**src/rtl/rv32_mmu_pkg.sv**
```systemverilog
// Shared constants and the walker state type for the Sv32 page-table walker.
package rv32_mmu_pkg;

  localparam int unsigned PTE_V        = 0;
  localparam int unsigned PTE_R        = 1;
  localparam int unsigned PTE_W        = 2;
  localparam int unsigned PTE_X        = 3;
  localparam int unsigned PTE_PPN_LSB  = 10;
  localparam int unsigned PTE_PPN0_MSB = 19;
  localparam int unsigned PTE_PPN1_LSB = 20;
  localparam int unsigned PTE_PPN_MSB  = 29;

  localparam int unsigned PPN_W = 20;
  localparam int unsigned VPN_W = 10;

  localparam int unsigned MEM_TIMEOUT_DEF = 64;

  typedef enum logic [2:0] {
    IDLE,
    L1_REQ,
    L1_WAIT,
    L0_REQ,
    L0_WAIT,
    RESP
  } ptw_state_t;

endpackage

```
**src/rtl/rv32_pte_check.sv**
```systemverilog
// Combinational PTE decode shared by both walk levels.
module rv32_pte_check
  import rv32_mmu_pkg::*;
(
  input  logic [31:0] pte,
  input  logic        level,
  output logic        valid,
  output logic        leaf,
  output logic        fault,
  output logic        misaligned
);

  logic reserved;
  logic unused_bits;

  // Level-1 leaf policy depends on the superpage build option and is applied by the walker.
  always_comb begin
    valid      = pte[PTE_V];
    leaf       = pte[PTE_R] | pte[PTE_X];
    reserved   = !pte[PTE_R] && pte[PTE_W];
    misaligned = level && leaf && (pte[PTE_PPN0_MSB:PTE_PPN_LSB] != '0);
    fault      = !valid || reserved || (!level && !leaf);
  end

  assign unused_bits = ^{pte[31:PTE_PPN1_LSB], pte[9:4]};

endmodule

```
**src/rtl/rv32_ptw.sv**
```systemverilog
// Sv32 two-level page-table walker; RV32_PTW_SUPERPAGE_EN enables level-1 superpage leaves.
module rv32_ptw
  import rv32_mmu_pkg::*;
#(
  parameter int unsigned MEM_TIMEOUT = MEM_TIMEOUT_DEF
) (
  input  logic             clk,
  input  logic             rst,
  input  logic             req_valid,
  output logic             req_ready,
  input  logic [31:0]      req_vaddr,
  input  logic [PPN_W-1:0] satp_ppn,
  output logic             resp_valid,
  input  logic             resp_ready,
  output logic [PPN_W-1:0] resp_ppn,
  output logic             resp_fault,
  output logic             resp_super,
  output logic             mem_req_valid,
  input  logic             mem_req_ready,
  output logic [31:0]      mem_addr,
  input  logic             mem_rsp_valid,
  input  logic [31:0]      mem_rsp_data,
  output logic             busy
);

`ifdef RV32_PTW_SUPERPAGE_EN
  localparam bit SUPER_EN = 1'b1;
`else
  localparam bit SUPER_EN = 1'b0;
`endif

  localparam logic [7:0] CNT_LIMIT = 8'(MEM_TIMEOUT - 1);

  ptw_state_t       state;
  logic [VPN_W-1:0] vpn0_q;
  logic [7:0]       cnt;

  logic             chk_valid, chk_leaf, chk_fault, chk_misaligned;
  logic             l1_leaf_bad;
  logic             fin, fin_fault, fin_super, descend;
  logic [PPN_W-1:0] fin_ppn;
  logic             unused_bits;

  rv32_pte_check u_pte_check (
    .pte        (mem_rsp_data),
    .level      (state == L1_WAIT),
    .valid      (chk_valid),
    .leaf       (chk_leaf),
    .fault      (chk_fault),
    .misaligned (chk_misaligned)
  );

  assign unused_bits = ^req_vaddr[11:0];

  always_comb begin
    l1_leaf_bad = !SUPER_EN || chk_misaligned;
    fin         = 1'b0;
    fin_fault   = 1'b0;
    fin_super   = 1'b0;
    fin_ppn     = '0;
    descend     = 1'b0;
    if (state == L1_WAIT || state == L0_WAIT) begin
      if (mem_rsp_valid) begin
        if (chk_fault) begin
          fin       = 1'b1;
          fin_fault = 1'b1;
        end else if (state == L1_WAIT && chk_valid && !chk_leaf) begin
          descend = 1'b1;
        end else if (state == L0_WAIT) begin
          fin     = 1'b1;
          fin_ppn = mem_rsp_data[PTE_PPN_MSB:PTE_PPN_LSB];
        end else if (l1_leaf_bad) begin
          fin       = 1'b1;
          fin_fault = 1'b1;
        end else begin
          fin       = 1'b1;
          fin_super = 1'b1;
          fin_ppn   = {mem_rsp_data[PTE_PPN_MSB:PTE_PPN1_LSB], vpn0_q};
        end
      end else if (cnt == CNT_LIMIT) begin
        fin       = 1'b1;
        fin_fault = 1'b1;
      end
    end
  end

  always_ff @(posedge clk) begin
    if (rst) begin
      state         <= IDLE;
      req_ready     <= 1'b0;
      resp_valid    <= 1'b0;
      resp_ppn      <= '0;
      resp_fault    <= 1'b0;
      resp_super    <= 1'b0;
      mem_req_valid <= 1'b0;
      mem_addr      <= '0;
      busy          <= 1'b0;
      cnt           <= '0;
      vpn0_q        <= '0;
    end else begin
      case (state)
        IDLE: begin
          req_ready <= 1'b1;
          if (req_valid && req_ready) begin
            req_ready     <= 1'b0;
            busy          <= 1'b1;
            mem_req_valid <= 1'b1;
            mem_addr      <= {satp_ppn, req_vaddr[31:22], 2'b00};
            vpn0_q        <= req_vaddr[21:12];
            state         <= L1_REQ;
          end
        end
        L1_REQ, L0_REQ: begin
          if (mem_req_ready) begin
            mem_req_valid <= 1'b0;
            cnt           <= '0;
            state         <= (state == L1_REQ) ? L1_WAIT : L0_WAIT;
          end
        end
        L1_WAIT, L0_WAIT: begin
          if (fin) begin
            resp_valid <= 1'b1;
            resp_fault <= fin_fault;
            resp_super <= SUPER_EN && fin_super;
            resp_ppn   <= fin_ppn;
            state      <= RESP;
          end else if (descend) begin
            mem_addr      <= {mem_rsp_data[PTE_PPN_MSB:PTE_PPN_LSB], vpn0_q, 2'b00};
            mem_req_valid <= 1'b1;
            state         <= L0_REQ;
          end else begin
            cnt <= cnt + 1'b1;
          end
        end
        RESP: begin
          if (resp_ready) begin
            resp_valid <= 1'b0;
            busy       <= 1'b0;
            req_ready  <= 1'b1;
            state      <= IDLE;
          end
        end
        default: state <= IDLE;
      endcase
    end
  end

endmodule

```
**config.mk**
```make
export PLATFORM = asap7
export DESIGN_NAME = rv32_ptw
export DESIGN_NICKNAME = d
export VERILOG_FILES = /design/src/rtl/rv32_mmu_pkg.sv /design/src/rtl/rv32_pte_check.sv /design/src/rtl/rv32_ptw.sv
export SDC_FILE = /design/constraint.sdc
export NUM_CORES = 1
export LEC_CHECK = 0
export ABC_AREA = 0
export BUFFER_PORTS_ARGS = -buffer_cell BUFx2_ASAP7_75t_R
export CAP_MARGIN = 30
export CORE_UTILIZATION = 40
export CORNER = TC
export CTS_BUF_LIST = BUFx4_ASAP7_75t_R BUFx8_ASAP7_75t_R BUFx16f_ASAP7_75t_R
export DETAILED_ROUTE_END_ITERATION = 10
export PLACE_DENSITY = 0.67
export SKIP_CTS_REPAIR_TIMING = 1
export SLEW_MARGIN = 15
export SYNTH_ARGS = -nofsm -noshare
export SYNTH_HDL_FRONTEND = slang
export SYNTH_SLANG_ARGS = --single-unit
```
**constraint.sdc**
```tcl
# times in ps, capacitances in fF
create_clock -name clk -period 575 [get_ports clk]
set_input_delay 0 -clock clk [delete_from_list [all_inputs] [get_ports clk]]
set_output_delay 0 -clock clk [all_outputs]
set_load 2 [all_outputs]
```
### After elaboration in Yosys (flattened, before gate mapping)

Index checks and enable logic that the tools add are counted.

* RAM bits: 0
* output and inout bits: 58
* word-level logic and storage cells: 101
* input port bits: 90
* latch bits: 0
* bits in read-only memories: 0
* memories: 0
* flip-flop bits (word level): 78

* shift-type cells: 0
* $lt $le $gt $ge: 0
* multipliers: 0
* bitwise logic cells: 1
* multiplexer cells: 46
* reduce and logical (&&, ||, !) cells: 29
* equality and inequality tests: 14
* add/sub/neg operators: 1
* divide/modulo/power cells: 0

Operators with widths (count)
* 20-bit 2-to-1 mux: 5
* 32-bit 2-to-1 mux: 3
* 32-bit one-hot mux with 2 select lines: 1
* 8-bit 2-to-1 mux: 3
* 1-bit 2-to-1 mux: 22
* 3-bit 2-to-1 mux: 6
* 8-bit one-hot mux with 2 select lines: 1
* 2-bit != test, second input constant: 7
* 3-bit one-hot mux with 4 select lines: 1
* 4-bit AND reduction: 3
* 8-bit by 1-bit adder with 8-bit output, second input constant: 1
* 8-bit by 6-bit equality test with 1-bit output, second input constant: 1
* 2-bit nonzero test: 4
* 3-bit by 2-bit equality test with 1-bit output, second input constant: 2
* 3-bit equality test, second input constant: 2
* 1-bit one-hot mux with 2 select lines: 3
* 2-bit AND reduction: 3
* 3-bit AND reduction: 2
* 1-bit logical AND: 5
* 5-bit AND reduction: 1
* 1-bit zero test: 4
* 2-bit OR reduction: 2
* 3-bit by 1-bit equality test with 1-bit output, second input constant: 1
* 3-bit zero test: 1
* other kinds (5): 7

### Logic depth before layout (Yosys ltp)

Gate-level depths: netlist of the first run.

* word-level depth: 10
* mapped depth: 8
* mapped depth without buffers: 6

### By module

From an unflattened synthesis of the first run, not the netlist that was laid out.

* cells, all modules: 458
* area total of the unflattened synthesis: 55.491 um^2

Modules (own cells, without submodules)
* rv32_ptw: area each 54.660 um^2, times used 1, cells each 449
* rv32_pte_check: area each 0.831 um^2, times used 1, cells each 9

### Least setup slack after synthesis of the first run

Ideal clock, no wire load.

* kind: reg2reg
* from: register state[2]
* to: register cnt[5]
* clock period less this slack: 288.0 ps
* path slack: 287.0 ps
* arrival: 267.1 ps
* library setup time: 20.9 ps
* cell stages (with the launch flop): 9
* path buffers: 2
* cells stage by stage: DFFHQNx1 > BUFx6f > XOR2x2 > AND2x2 > AND3x4 > OR3x1 > BUFx6f > OR3x1 > AOI21x1

* cells in the longest elaborated chain, start to end: 9

Ends and longest elaborated chain
* from (decl): RTL line rv32_ptw.sv:34 `ptw_state_t state;`
* from (signal assigned): RTL line rv32_ptw.sv:117 `state <= (state == L1_REQ) ? L1_WAIT : L0_WAIT;`
* 3-bit by 2-bit equality test with 1-bit output
* 1-bit logical AND / 1-bit zero test (equally long branches): RTL line rv32_ptw.sv:67, rv32_pte_check.sv:22
* 1-bit logical AND, on equally long branches: RTL line rv32_ptw.sv:67, rv32_pte_check.sv:22
* 1-bit 2-to-1 mux / 1-bit logical OR (equally long branches): RTL line rv32_ptw.sv:67, rv32_pte_check.sv:22
* 1-bit 2-to-1 mux: RTL line rv32_ptw.sv:64 `if (chk_fault) begin`
* 1-bit 2-to-1 mux: RTL line rv32_ptw.sv:63 `if (mem_rsp_valid) begin`
* 1-bit 2-to-1 mux: RTL line rv32_ptw.sv:62 `if (state == L1_WAIT || state == L0_WAIT) begin`
* 2-bit != test (no source line)
* 4-bit AND reduction (no source line)
* to (signal assigned): RTL line rv32_ptw.sv:132 `cnt <= cnt + 1'b1;`
* to (decl): RTL line rv32_ptw.sv:36 `logic [7:0] cnt;`

Parallel ways exist; a longest one is shown, timed or not.
A chain may end at the register's enable or synchronous reset.

### Worst setup path in the final report of the first run

* from: register state[1]
* to: register mem_addr[5]

* cells in the longest elaborated chain, start to end: 9

Ends and longest elaborated chain
* 3-bit by 2-bit equality test with 1-bit output
* 1-bit logical AND / 1-bit zero test (equally long branches): RTL line rv32_ptw.sv:67, rv32_pte_check.sv:22
* 1-bit logical AND, on equally long branches: RTL line rv32_ptw.sv:67, rv32_pte_check.sv:22
* 1-bit 2-to-1 mux / 1-bit logical OR (equally long branches): RTL line rv32_ptw.sv:67, rv32_pte_check.sv:22
* 1-bit 2-to-1 mux: RTL line rv32_ptw.sv:64
* 1-bit 2-to-1 mux: RTL line rv32_ptw.sv:63
* 1-bit 2-to-1 mux: RTL line rv32_ptw.sv:62
* 2-bit != test (no source line)
* 4-bit AND reduction (no source line)
* to (signal assigned): RTL line rv32_ptw.sv:108 `mem_addr <= {satp_ppn, req_vaddr[31:22], 2'b00};`
* to (signal assigned): RTL line rv32_ptw.sv:128 `mem_addr <= {mem_rsp_data[PTE_PPN_MSB:PTE_PPN_LSB], vpn0_q, 2'b00};`
* to (decl): RTL line rv32_ptw.sv:20 `output logic [31:0] mem_addr,`

Parallel ways exist; a longest one is shown, timed or not.

==> impl_metrics.env, run 1 <==
export IMPL_cts_tree="done"
export IMPL_avgSynthCellArea_um2=0.125
export IMPL_dpl_worst_slack_ps=152
export IMPL_boundaryPins=148
export IMPL_grt_overflow_total=0
export IMPL_hold_class="input pin to flip-flop"
export IMPL_vias_per_cell=6.60
export IMPL_area_growth_syn_to_layout_pct=35.1
export IMPL_syn_cell_area_um2=55.8
export IMPL_grt_pass1_wl_um=2010
export IMPL_num_antenna_cells=0
export IMPL_htree_levels=3
export IMPL_startpoint_type="flip-flop"
export IMPL_die_h_um=13.8
export IMPL_peakVddDrop_mv=2.77
export IMPL_synth_seq_cells=76
export IMPL_fp_dieW_um=13.8
export IMPL_clock_fmax_ghz=2.31
export IMPL_critical_path_class="flip-flop to flip-flop"
export IMPL_tightest_slew_ps=255
export IMPL_synthTopCellsByArea="DFFHQNx1 (40%), OA211x2 (9.8%), INVx1 (5.5%)"
export IMPL_start_util_pct=40.8
export IMPL_cp_max_fo=30
export IMPL_drt_m2_wl_um=549
export IMPL_setup_ws_ps=142
export IMPL_grt_usage_pct=8.30
export IMPL_crit_family="compound AO/OA/AOI/OAI gates"
export IMPL_numCtsBuffers=9
export IMPL_async_flop_share_pct=0
export IMPL_drc=0
export IMPL_critical_path_max_stage_delay_ps=89
export IMPL_yosysSeqAreaShare_pct=39.7
export IMPL_wl_m3_um=672
export IMPL_core_area_um2=137
export IMPL_power_switching_mw=0.279
export IMPL_clock_path_buffers=2
export IMPL_status="finished, final reports clean"
export IMPL_min_period_ps=433
export IMPL_leakagePower_nw=68.5
export IMPL_p_int_mw=0.463
export IMPL_hpwl_um=934
export IMPL_hold_slack_ps=3.41
export IMPL_setup_tns_ps=0
export IMPL_crit_path_top_delay_cell="DFFHQNx1"
export IMPL_cts_root_buf="BUFx4"
export IMPL_synth_top_cell_by_area="DFFHQNx1"
export IMPL_yosys_top_cells_count="DFFHQNx1 (76), INVx1 (70), OA211x2 (47)"
export IMPL_vias=4997
export IMPL_maxCapViolations=0
export IMPL_ys_types=30
export IMPL_grt_pass1_vias=4166
export IMPL_dr_max_layer_used="M5"
export IMPL_switching_share_pct=37.6
export IMPL_sequentialPowerShare_pct=32.8
export IMPL_combPwrFrac_pct=52.2
export IMPL_routed_wl_um=1450
export IMPL_rsz0062_at_grt="no"
export IMPL_rows=43
export IMPL_synth_most_common_cell="DFFHQNx1"
export IMPL_period_share_pct=75.4
export IMPL_drive_gt1_share_pct=51.9
export IMPL_clk_latency_ps=64
export IMPL_io_buffers=124
export IMPL_pwr_share_clk_pct=15.0
export IMPL_drt_iter0_drc=95
export IMPL_drt_pass1_iterations=3
export IMPL_cp_required_ps=622
export IMPL_synth_cells=445
export IMPL_p_per_area_nw_per_um2=9860
export IMPL_gp_congestion=0.546
export IMPL_drv_slew=0
export IMPL_die_area_um2=191
export IMPL_final_nets=757
export IMPL_arrival_ps=481
export IMPL_cts_clk_slew_worst_paths_ps=25
export IMPL_yosysTopAreaCellShare_pct=39.7
export IMPL_worstSetupEndpointType="flip-flop"
export IMPL_path_buf_inv=0
export IMPL_setup_viol=0
export IMPL_clock_sinks=76
export IMPL_slew_headroom_pct=20.3
export IMPL_ant_nets=0
export IMPL_wl_m4_um=157
export IMPL_yosys_warnings=1
export IMPL_hold_viol=0
export IMPL_worstPathCellList="XOR2x2, NAND2x2, AO21x2, AND3x1, OA211x2, AOI211x1"
export IMPL_wire_per_inst_um=1.91
export IMPL_skew_ps=4.15
export IMPL_grt_max_degree=41
export IMPL_synthFlopType="DFFHQNx1"
stage by stage:
stage | instances | utilization, % | power (mW) | area [µm²]
after floorplan | 447 | - | 0.571 | 55.8
after global placement | 626 | 47.5 | 0.616 | 64.9
after detailed placement | 626 | 47.5 | 0.619 | 64.9
after CTS | 641 | 48.8 | 0.724 | 66.7
after global routing | 757 | 55.1 | 0.769 | 75.3
final | 757 | 55.1 | 0.743 | 75.3
path summary, 6_finish.rpt:
path	start	endpoint	slack, ps	cells after the start
hold / removal	satp_ppn[0]	mem_addr[12]$_SDFFE_PP0P_	3	4
setup / recovery	state[1]$_SDFFE_PP0P_	mem_addr[5]$_SDFFE_PP0P_	142	6
setup reg to reg	state[1]$_SDFFE_PP0P_	mem_addr[5]$_SDFFE_PP0P_	142	6
hold reg to reg	mem_addr[2]$_SDFFE_PP0P_	mem_addr[2]$_SDFFE_PP0P_	58	1
area by class of cell:
type                            instances  area, µm²
Sequential cell                        76       22.2
Tap cell                               86       2.51
Clock buffer                           12       1.66
Fill cell                             736       61.3
Tie cell                                3      0.131
Inverter                               70       3.06
Clock inverter                          3      0.175
Timing Repair Buffer                  244       18.0
Multi-Input combinational cell        263       27.6
placed cells by master, fill, tap and decap left out, types with 10 or more instances in the layout:
master	netlist	routed
AND3x1	30	30
AO21x1	27	27
AOI211x1	11	11
AOI22x1	20	20
BUFx2	27	238
BUFx4	0	10
DFFHQNx1	76	76
INVx1	70	70
NAND2x1	27	27
NOR2x1	25	25
OA211x2	47	47
OR2x2	22	22
kinds of logic (layout without fill, tap and decap cells):
group	Yosys count	in the layout	synth area share, %
buf+inv	105	329	10.6
flops	76	76	39.7
simple gates	132	132	21.5
compound gates	130	130	27.8
other cells	1	3	0.0785
xor+xnor	1	1	0.288
per-layer routing:
layer  vias to the layer above  GRT usage (%)
M6                           0              0
M3                         357           15.2
M5                           0           3.31
M1                        1941              -
M4                          76           3.36
M2                        2623           19.1
M7                           -              0
power by group through the flow:
| stage | combinational (mW) | clock [mW] | sequential [mW] |
|---|---|---|---|
| global placement | 0.366 | 0 | 0.250 |
| global route | 0.406 | 0.118 | 0.245 |
| CTS | 0.368 | 0.112 | 0.243 |
| floorplan | 0.328 | 0 | 0.243 |
| detailed placement | 0.369 | 0 | 0.251 |
| finish | 0.388 | 0.111 | 0.244 |
registers in the layout, summed over array words and instances, names as in the netlist:
name,cells
mem_addr,30
resp_ppn,20
vpn0_q,10
cnt,8
state,3
busy,1
mem_req_valid,1
req_ready,1
resp_fault,1
resp_valid,1
tightest hold or removal path, delay by kind of cell:
family / cells / cell delay (ps)
buf+inv: 1 / 13
compound gates: 2 / 37
simple gates: 1 / 16
Note: power is estimated with default switching activity, not from simulation.
==> inputs of run 2 (changes only) <==
--- a/config.mk
+++ b/config.mk
@@ -12,7 +12,7 @@
 export CORNER = TC
 export CTS_BUF_LIST = BUFx4_ASAP7_75t_R BUFx8_ASAP7_75t_R BUFx16f_ASAP7_75t_R
 export DETAILED_ROUTE_END_ITERATION = 10
-export PLACE_DENSITY = 0.67
+export PLACE_DENSITY = 0.7
 export SKIP_CTS_REPAIR_TIMING = 1
 export SLEW_MARGIN = 15
 export SYNTH_ARGS = -nofsm -noshare
==> constraint.sdc (replaced) <==
# times in ps, capacitances in fF
create_clock -name clk -period 374 [get_ports clk]
set_input_delay 0 -clock clk [delete_from_list [all_inputs] [get_ports clk]]
set_output_delay 0 -clock clk [all_outputs]
set_load 2 [all_outputs]
==> impl_metrics.env, run 2 (synthesis results as in run 1) <==
export IMPL_status="finished, final reports clean"
export IMPL_timing_rr_start="state[0]$_SDFFE_PP0P_"
export IMPL_rsz0062_at_grt="no"
export IMPL_cts_tree="done"
export IMPL_vias_per_cell=6.52
export IMPL_grt_overflow_total=0
export IMPL_rr_worst_depth=8
export IMPL_drive_gt1_share_pct=52.2
export IMPL_skew_ps=4.10
export IMPL_reg2reg_slack_ps=26
export IMPL_final_common_cell="BUFx2"
export IMPL_cp_required_ps=423
export IMPL_slew_headroom_pct=52.7
export IMPL_vias=4968
export IMPL_min_to="mem_addr[14]$_SDFFE_PP0P_"
export IMPL_startpoint_type="flip-flop"
export IMPL_setup_viol=0
export IMPL_hold_viol=0
export IMPL_wl_m4_um=167
export IMPL_drt_iter0_drc=106
export IMPL_placed_cell_area_um2=65.7
export IMPL_core_area_um2=137
export IMPL_start_util_pct=40.8
export IMPL_drc=0
export IMPL_hpwl_um=955
export IMPL_cts_clk_slew_worst_paths_ps=24
export IMPL_reg_largest_list="mem_addr (30), resp_ppn (20), vpn0_q (10)"
export IMPL_grt_usage_pct=8.33
export IMPL_maxCapViolations=0
export IMPL_clock_sinks=76
export IMPL_gp_congestion=0.574
export IMPL_r2r_end="resp_ppn[6]$_SDFFE_PP0P_"
export IMPL_cts_root_buf="BUFx4"
export IMPL_final_core_util_pct=55.1
export IMPL_fp_dieW_um=13.8
export IMPL_io_buffers=124
export IMPL_boundaryPins=148
export IMPL_die_h_um=13.8
export IMPL_largest_reg_flops=30
export IMPL_min_path_cells=4
export IMPL_p_per_area_nw_per_um2=14900
export IMPL_rows=43
export IMPL_regMostFlops="mem_addr"
export IMPL_num_antenna_cells=0
export IMPL_drt_m2_wl_um=513
export IMPL_ant_nets=0
export IMPL_period_share_pct=93.0
export IMPL_grt_pass1_wl_um=2030
export IMPL_wire_per_inst_um=1.86
export IMPL_die_area_um2=191
export IMPL_routed_wl_um=1420
export IMPL_wl_m3_um=661
export IMPL_cp_max_fo=20
export IMPL_hold_slack_ps=3.43
export IMPL_area_growth_syn_to_layout_pct=35.1
export IMPL_clock_path_buffers=2
export IMPL_drv_slew=0
export IMPL_final_area_um2=75.3
export IMPL_final_nets=761
export IMPL_instances_no_fill=762
export IMPL_dpl_cell_count=634
export IMPL_clk_latency_ps=64
export IMPL_clock_fmax_ghz=2.87
export IMPL_peakVddDrop_mv=6.04
export IMPL_numCtsBuffers=9
export IMPL_htree_levels=3
export IMPL_grt_pass1_vias=4175
export IMPL_tightest_slew_ps=151
export IMPL_worstSetupEndpointType="flip-flop"
export IMPL_drt_pass1_iterations=4
export IMPL_leakagePower_nw=68.6
export IMPL_arrival_ps=397
export IMPL_mostFrequentLayoutCells="BUFx2 (236), DFFHQNx1 (76), INVx1 (70)"
export IMPL_critical_path_class="flip-flop to flip-flop"
export IMPL_min_period_ps=348
export IMPL_setup_tns_ps=0
export IMPL_hold_path_startpoint="satp_ppn[2]"
export IMPL_hold_class="input pin to flip-flop"
export IMPL_grt_max_degree=41
[run 2: stage by stage]
stage	total power [mW]	setup WS [ps]
floorplan	0.877	86.0
global placement	0.956	45.8
detailed placement	0.962	42.3
CTS	1.10	40.2
global route	1.16	16.4
finish	1.12	26.1
[run 2: worst max path at each step]
| stage | start | slack [ps] | endpoint |
|---|---|---|---|
| CTS | state[0]$_SDFFE_PP0P_ | 40 | mem_addr[7]$_SDFFE_PP0P_ |
| floorplan | state[2]$_SDFFE_PP0P_ | 86 | cnt[5]$_SDFFE_PP0P_ |
| finish | state[0]$_SDFFE_PP0P_ | 26 | resp_ppn[6]$_SDFFE_PP0P_ |
| detailed placement | state[0]$_SDFFE_PP0P_ | 42 | cnt[5]$_SDFFE_PP0P_ |
| global placement | state[0]$_SDFFE_PP0P_ | 46 | cnt[5]$_SDFFE_PP0P_ |
| global route | state[0]$_SDFFE_PP0P_ | 16 | resp_ppn[6]$_SDFFE_PP0P_ |
[run 2: final cells by class]
cell class	instances	area, µm²
timing repair buffer	248	18.4
clock buffer	11	1.12
tie	3	0.131
fill	718	61.3
sequential	76	22.2
inverter	70	3.06
tap	86	2.51
multi-input combinational	263	27.6
clock inverter	5	0.335
[run 2: critical path, stage by stage, from the launching register on]
cell and delay [ps]:
DFFHQNx1 89, AND2x2 48, NAND2x1 14, OA211x2 42
NOR2x1 19, BUFx3 55, AOI22x1 23, BUFx2 26
NOR2x1 9
[run 2: where the power goes]
part           total (mW)  leakage [nW]  switching, mW  internal [mW]
clock               0.141          1.65         0.0836         0.0570
sequential          0.368          16.9         0.0297          0.338
combinational       0.613          50.1          0.317          0.296
total                1.12          68.6          0.430          0.692
[run 2: metal layers]
metal | global-route usage, % | share of wire, %
M2 | 18.9 | 36
M3 | 15.3 | 47
M4 | 3.05 | 12
M5 | 3.89 | 5.2
M6 | 0 | 0
M7 | 0 | 0
==> inputs of run 3 (changes only) <==
--- a/config.mk
+++ b/config.mk
@@ -12,9 +12,11 @@
 export CORNER = TC
 export CTS_BUF_LIST = BUFx4_ASAP7_75t_R BUFx8_ASAP7_75t_R BUFx16f_ASAP7_75t_R
 export DETAILED_ROUTE_END_ITERATION = 10
-export PLACE_DENSITY = 0.7
+export PLACE_DENSITY_LB_ADDON = 0.05
 export SKIP_CTS_REPAIR_TIMING = 1
 export SLEW_MARGIN = 15
 export SYNTH_ARGS = -nofsm -noshare
 export SYNTH_HDL_FRONTEND = slang
+export SYNTH_HIERARCHICAL = 1
+export SYNTH_MINIMUM_KEEP_SIZE = 0
 export SYNTH_SLANG_ARGS = --single-unit
==> constraint.sdc (replaced) <==
# times in ps, capacitances in fF
create_clock -name clk -period 374 [get_ports clk]
set_input_delay 74.8 -clock clk [delete_from_list [all_inputs] [get_ports clk]]
set_output_delay 74.8 -clock clk [all_outputs]
set_load 2 [all_outputs]
==> impl_metrics.env, run 3 <==
export IMPL_grt_use_m2_pct=19.7
export IMPL_r2r_end="mem_addr[22]$_SDFFE_PP0P_"
export IMPL_numCtsBuffers=9
export IMPL_grt_overflow_total=0
export IMPL_cts_tree="done"
export IMPL_drt_pass1_iterations=3
export IMPL_path_buf_inv=2
export IMPL_clock_sinks=76
export IMPL_boundaryPins=148
export IMPL_wl_m4_um=107
export IMPL_core_area_um2=135
export IMPL_rows=43
export IMPL_final_area_um2=67.2
export IMPL_synth_cells=454
export IMPL_fill_cells=796
export IMPL_hold_viol=0
export IMPL_grt_usage_pct=8.13
export IMPL_yosys_warnings=33
export IMPL_crit_path_top_delay_cell="DFFHQNx1"
export IMPL_placed_cell_area_um2=65.2
export IMPL_crit_family="simple AND/OR/NAND/NOR gates"
export IMPL_syn_cell_area_um2=55.1
export IMPL_timing_rr_start="state[1]$_SDFFE_PP0P_"
export IMPL_vias_per_cell=6.49
export IMPL_gp_congestion=0.543
export IMPL_clk_latency_ps=64
export IMPL_vias=4286
export IMPL_final_core_util_pct=49.6
export IMPL_wl_m3_um=514
export IMPL_hpwl_um=914
export IMPL_critical_path_max_stage_delay_ps=56
export IMPL_seqCellArea_um2=22.2
export IMPL_ant_nets=0
export IMPL_start_util_pct=40.7
export IMPL_multiInputGateArea_um2=27.2
export IMPL_final_common_cell="BUFx2"
export IMPL_cp_max_fo=34
export IMPL_finalPower_mw=0.939
export IMPL_mostFrequentLayoutCells="BUFx2 (124), DFFHQNx1 (76), INVx1 (66)"
export IMPL_rr_worst_depth=11
export IMPL_slew_headroom_pct=66.2
export IMPL_routed_wl_um=1250
export IMPL_maxCapViolations=0
export IMPL_die_h_um=13.7
export IMPL_largest_reg_flops=30
export IMPL_rsz0062_at_grt="no"
export IMPL_setup_viol=0
export IMPL_drive_gt1_share_pct=42.2
export IMPL_drv_slew=0
export IMPL_skew_ps=4.20
export IMPL_status="finished, final reports clean"
export IMPL_worstPathCellList="INVx1, AND3x1, OA21x2, OAI21x1, NOR2x1, AND5x1, AO32x1, NAND3x1, BUFx6f, NAND2x1, OA211x2"
export IMPL_grt_pass1_vias=4109
export IMPL_clock_path_buffers=2
export IMPL_cp_startpoint="state[1]$_SDFFE_PP0P_"
export IMPL_drt_iter0_drc=45
export IMPL_clock_fmax_ghz=2.84
export IMPL_drc=0
export IMPL_period_share_pct=94.1
export IMPL_final_nets=659
export IMPL_leakagePower_nw=62.4
export IMPL_die_area_um2=189
export IMPL_cp_required_ps=426
export IMPL_htree_levels=3
export IMPL_reg2reg_slack_ps=22
export IMPL_globalRoutem3Util_pct=13.4
export IMPL_cp_depth=11
export IMPL_tightest_slew_ps=108
export IMPL_drt_m2_wl_um=545
export IMPL_num_antenna_cells=0
export IMPL_cts_clk_slew_worst_paths_ps=24
export IMPL_fp_dieW_um=13.7
export IMPL_area_growth_syn_to_layout_pct=22.0
export IMPL_grt_max_degree=39
export IMPL_gr_max_usage_layer="M2"
export IMPL_cts_root_buf="BUFx4"
export IMPL_wire_per_inst_um=1.89
export IMPL_startpoint_type="flip-flop"
export IMPL_io_buffers=124
export IMPL_avgSynthCellArea_um2=0.121
export IMPL_critical_path_class="flip-flop to flip-flop"
export IMPL_grt_use_m4_pct=2.87
export IMPL_arrival_ps=404
export IMPL_peakVddDrop_mv=4.27
export IMPL_worstSetupEndpointType="flip-flop"
export IMPL_setup_tns_ps=0
export IMPL_reg_largest_list="mem_addr (30), resp_ppn (20), vpn0_q (10)"
export IMPL_hold_class="input pin to flip-flop"
export IMPL_crit_end="mem_addr[22]$_SDFFE_PP0P_"
export IMPL_grt_pass1_wl_um=1960
export IMPL_min_period_ps=352
export IMPL_p_per_area_nw_per_um2=14000
export IMPL_regMostFlops="mem_addr"
==> run 3: layer usage <==
metal,vias up,part of all wire [%]
M2,2218,44
M1,1726,-
M5,0,6.6
M4,84,8.6
M7,-,0
M6,0,0
M3,258,41
==> run 3: report_power, final <==
part | switching [mW] | internal [mW] | leakage (nW) | total, mW
clock | 0.0859 | 0.0947 | 2.58 | 0.181
combinational | 0.212 | 0.187 | 43.0 | 0.399
sequential | 0.0327 | 0.326 | 16.8 | 0.359
==> run 3: how the worst min path moves through the flow <==
stage / from / endpoint / slack [ps] / cells after the start
6_report: req_vaddr[16] / vpn0_q[4]$_SDFFE_PP0P_ / 41 / 2
5_1_grt: req_vaddr[16] / vpn0_q[4]$_SDFFE_PP0P_ / 34 / 2
4_1_cts: req_vaddr[17] / vpn0_q[5]$_SDFFE_PP0P_ / 38 / 2
3_5_place_dp: busy$_SDFFE_PP0P_ / busy$_SDFFE_PP0P_ / 54 / 1
3_3_place_gp: busy$_SDFFE_PP0P_ / busy$_SDFFE_PP0P_ / 53 / 1
2_1_floorplan: busy$_SDFFE_PP0P_ / busy$_SDFFE_PP0P_ / 51 / 1
==> run 3: layout make-up <==
type	instances	share of cell area, %
Sequential cell	76	33.0
Multi-Input combinational cell	276	40.5
Clock buffer	14	2.78
Clock inverter	2	0.217
Timing Repair Buffer	137	15.3
Inverter	66	4.30
Tap cell	86	3.73
Tie cell	3	0.195
==> run 3: worst register-to-register path: cells and delay by family (launching register included) <==
kind / cells / stage delay [ps]
buf+inv: 2 / 52
flops: 1 / 56
simple gates: 5 / 136
compound gates: 4 / 97
==> run 3: per-stage QoR <==
step	instances	setup WS (ps)	hold WS [ps]
final	660	22.2	40.7
after global placement	644	25.2	52.9
after floorplan	456	1.25	51.4
after CTS	660	25.5	37.8
after global routing	660	9.67	34.4
after detailed placement	644	24.1	53.8
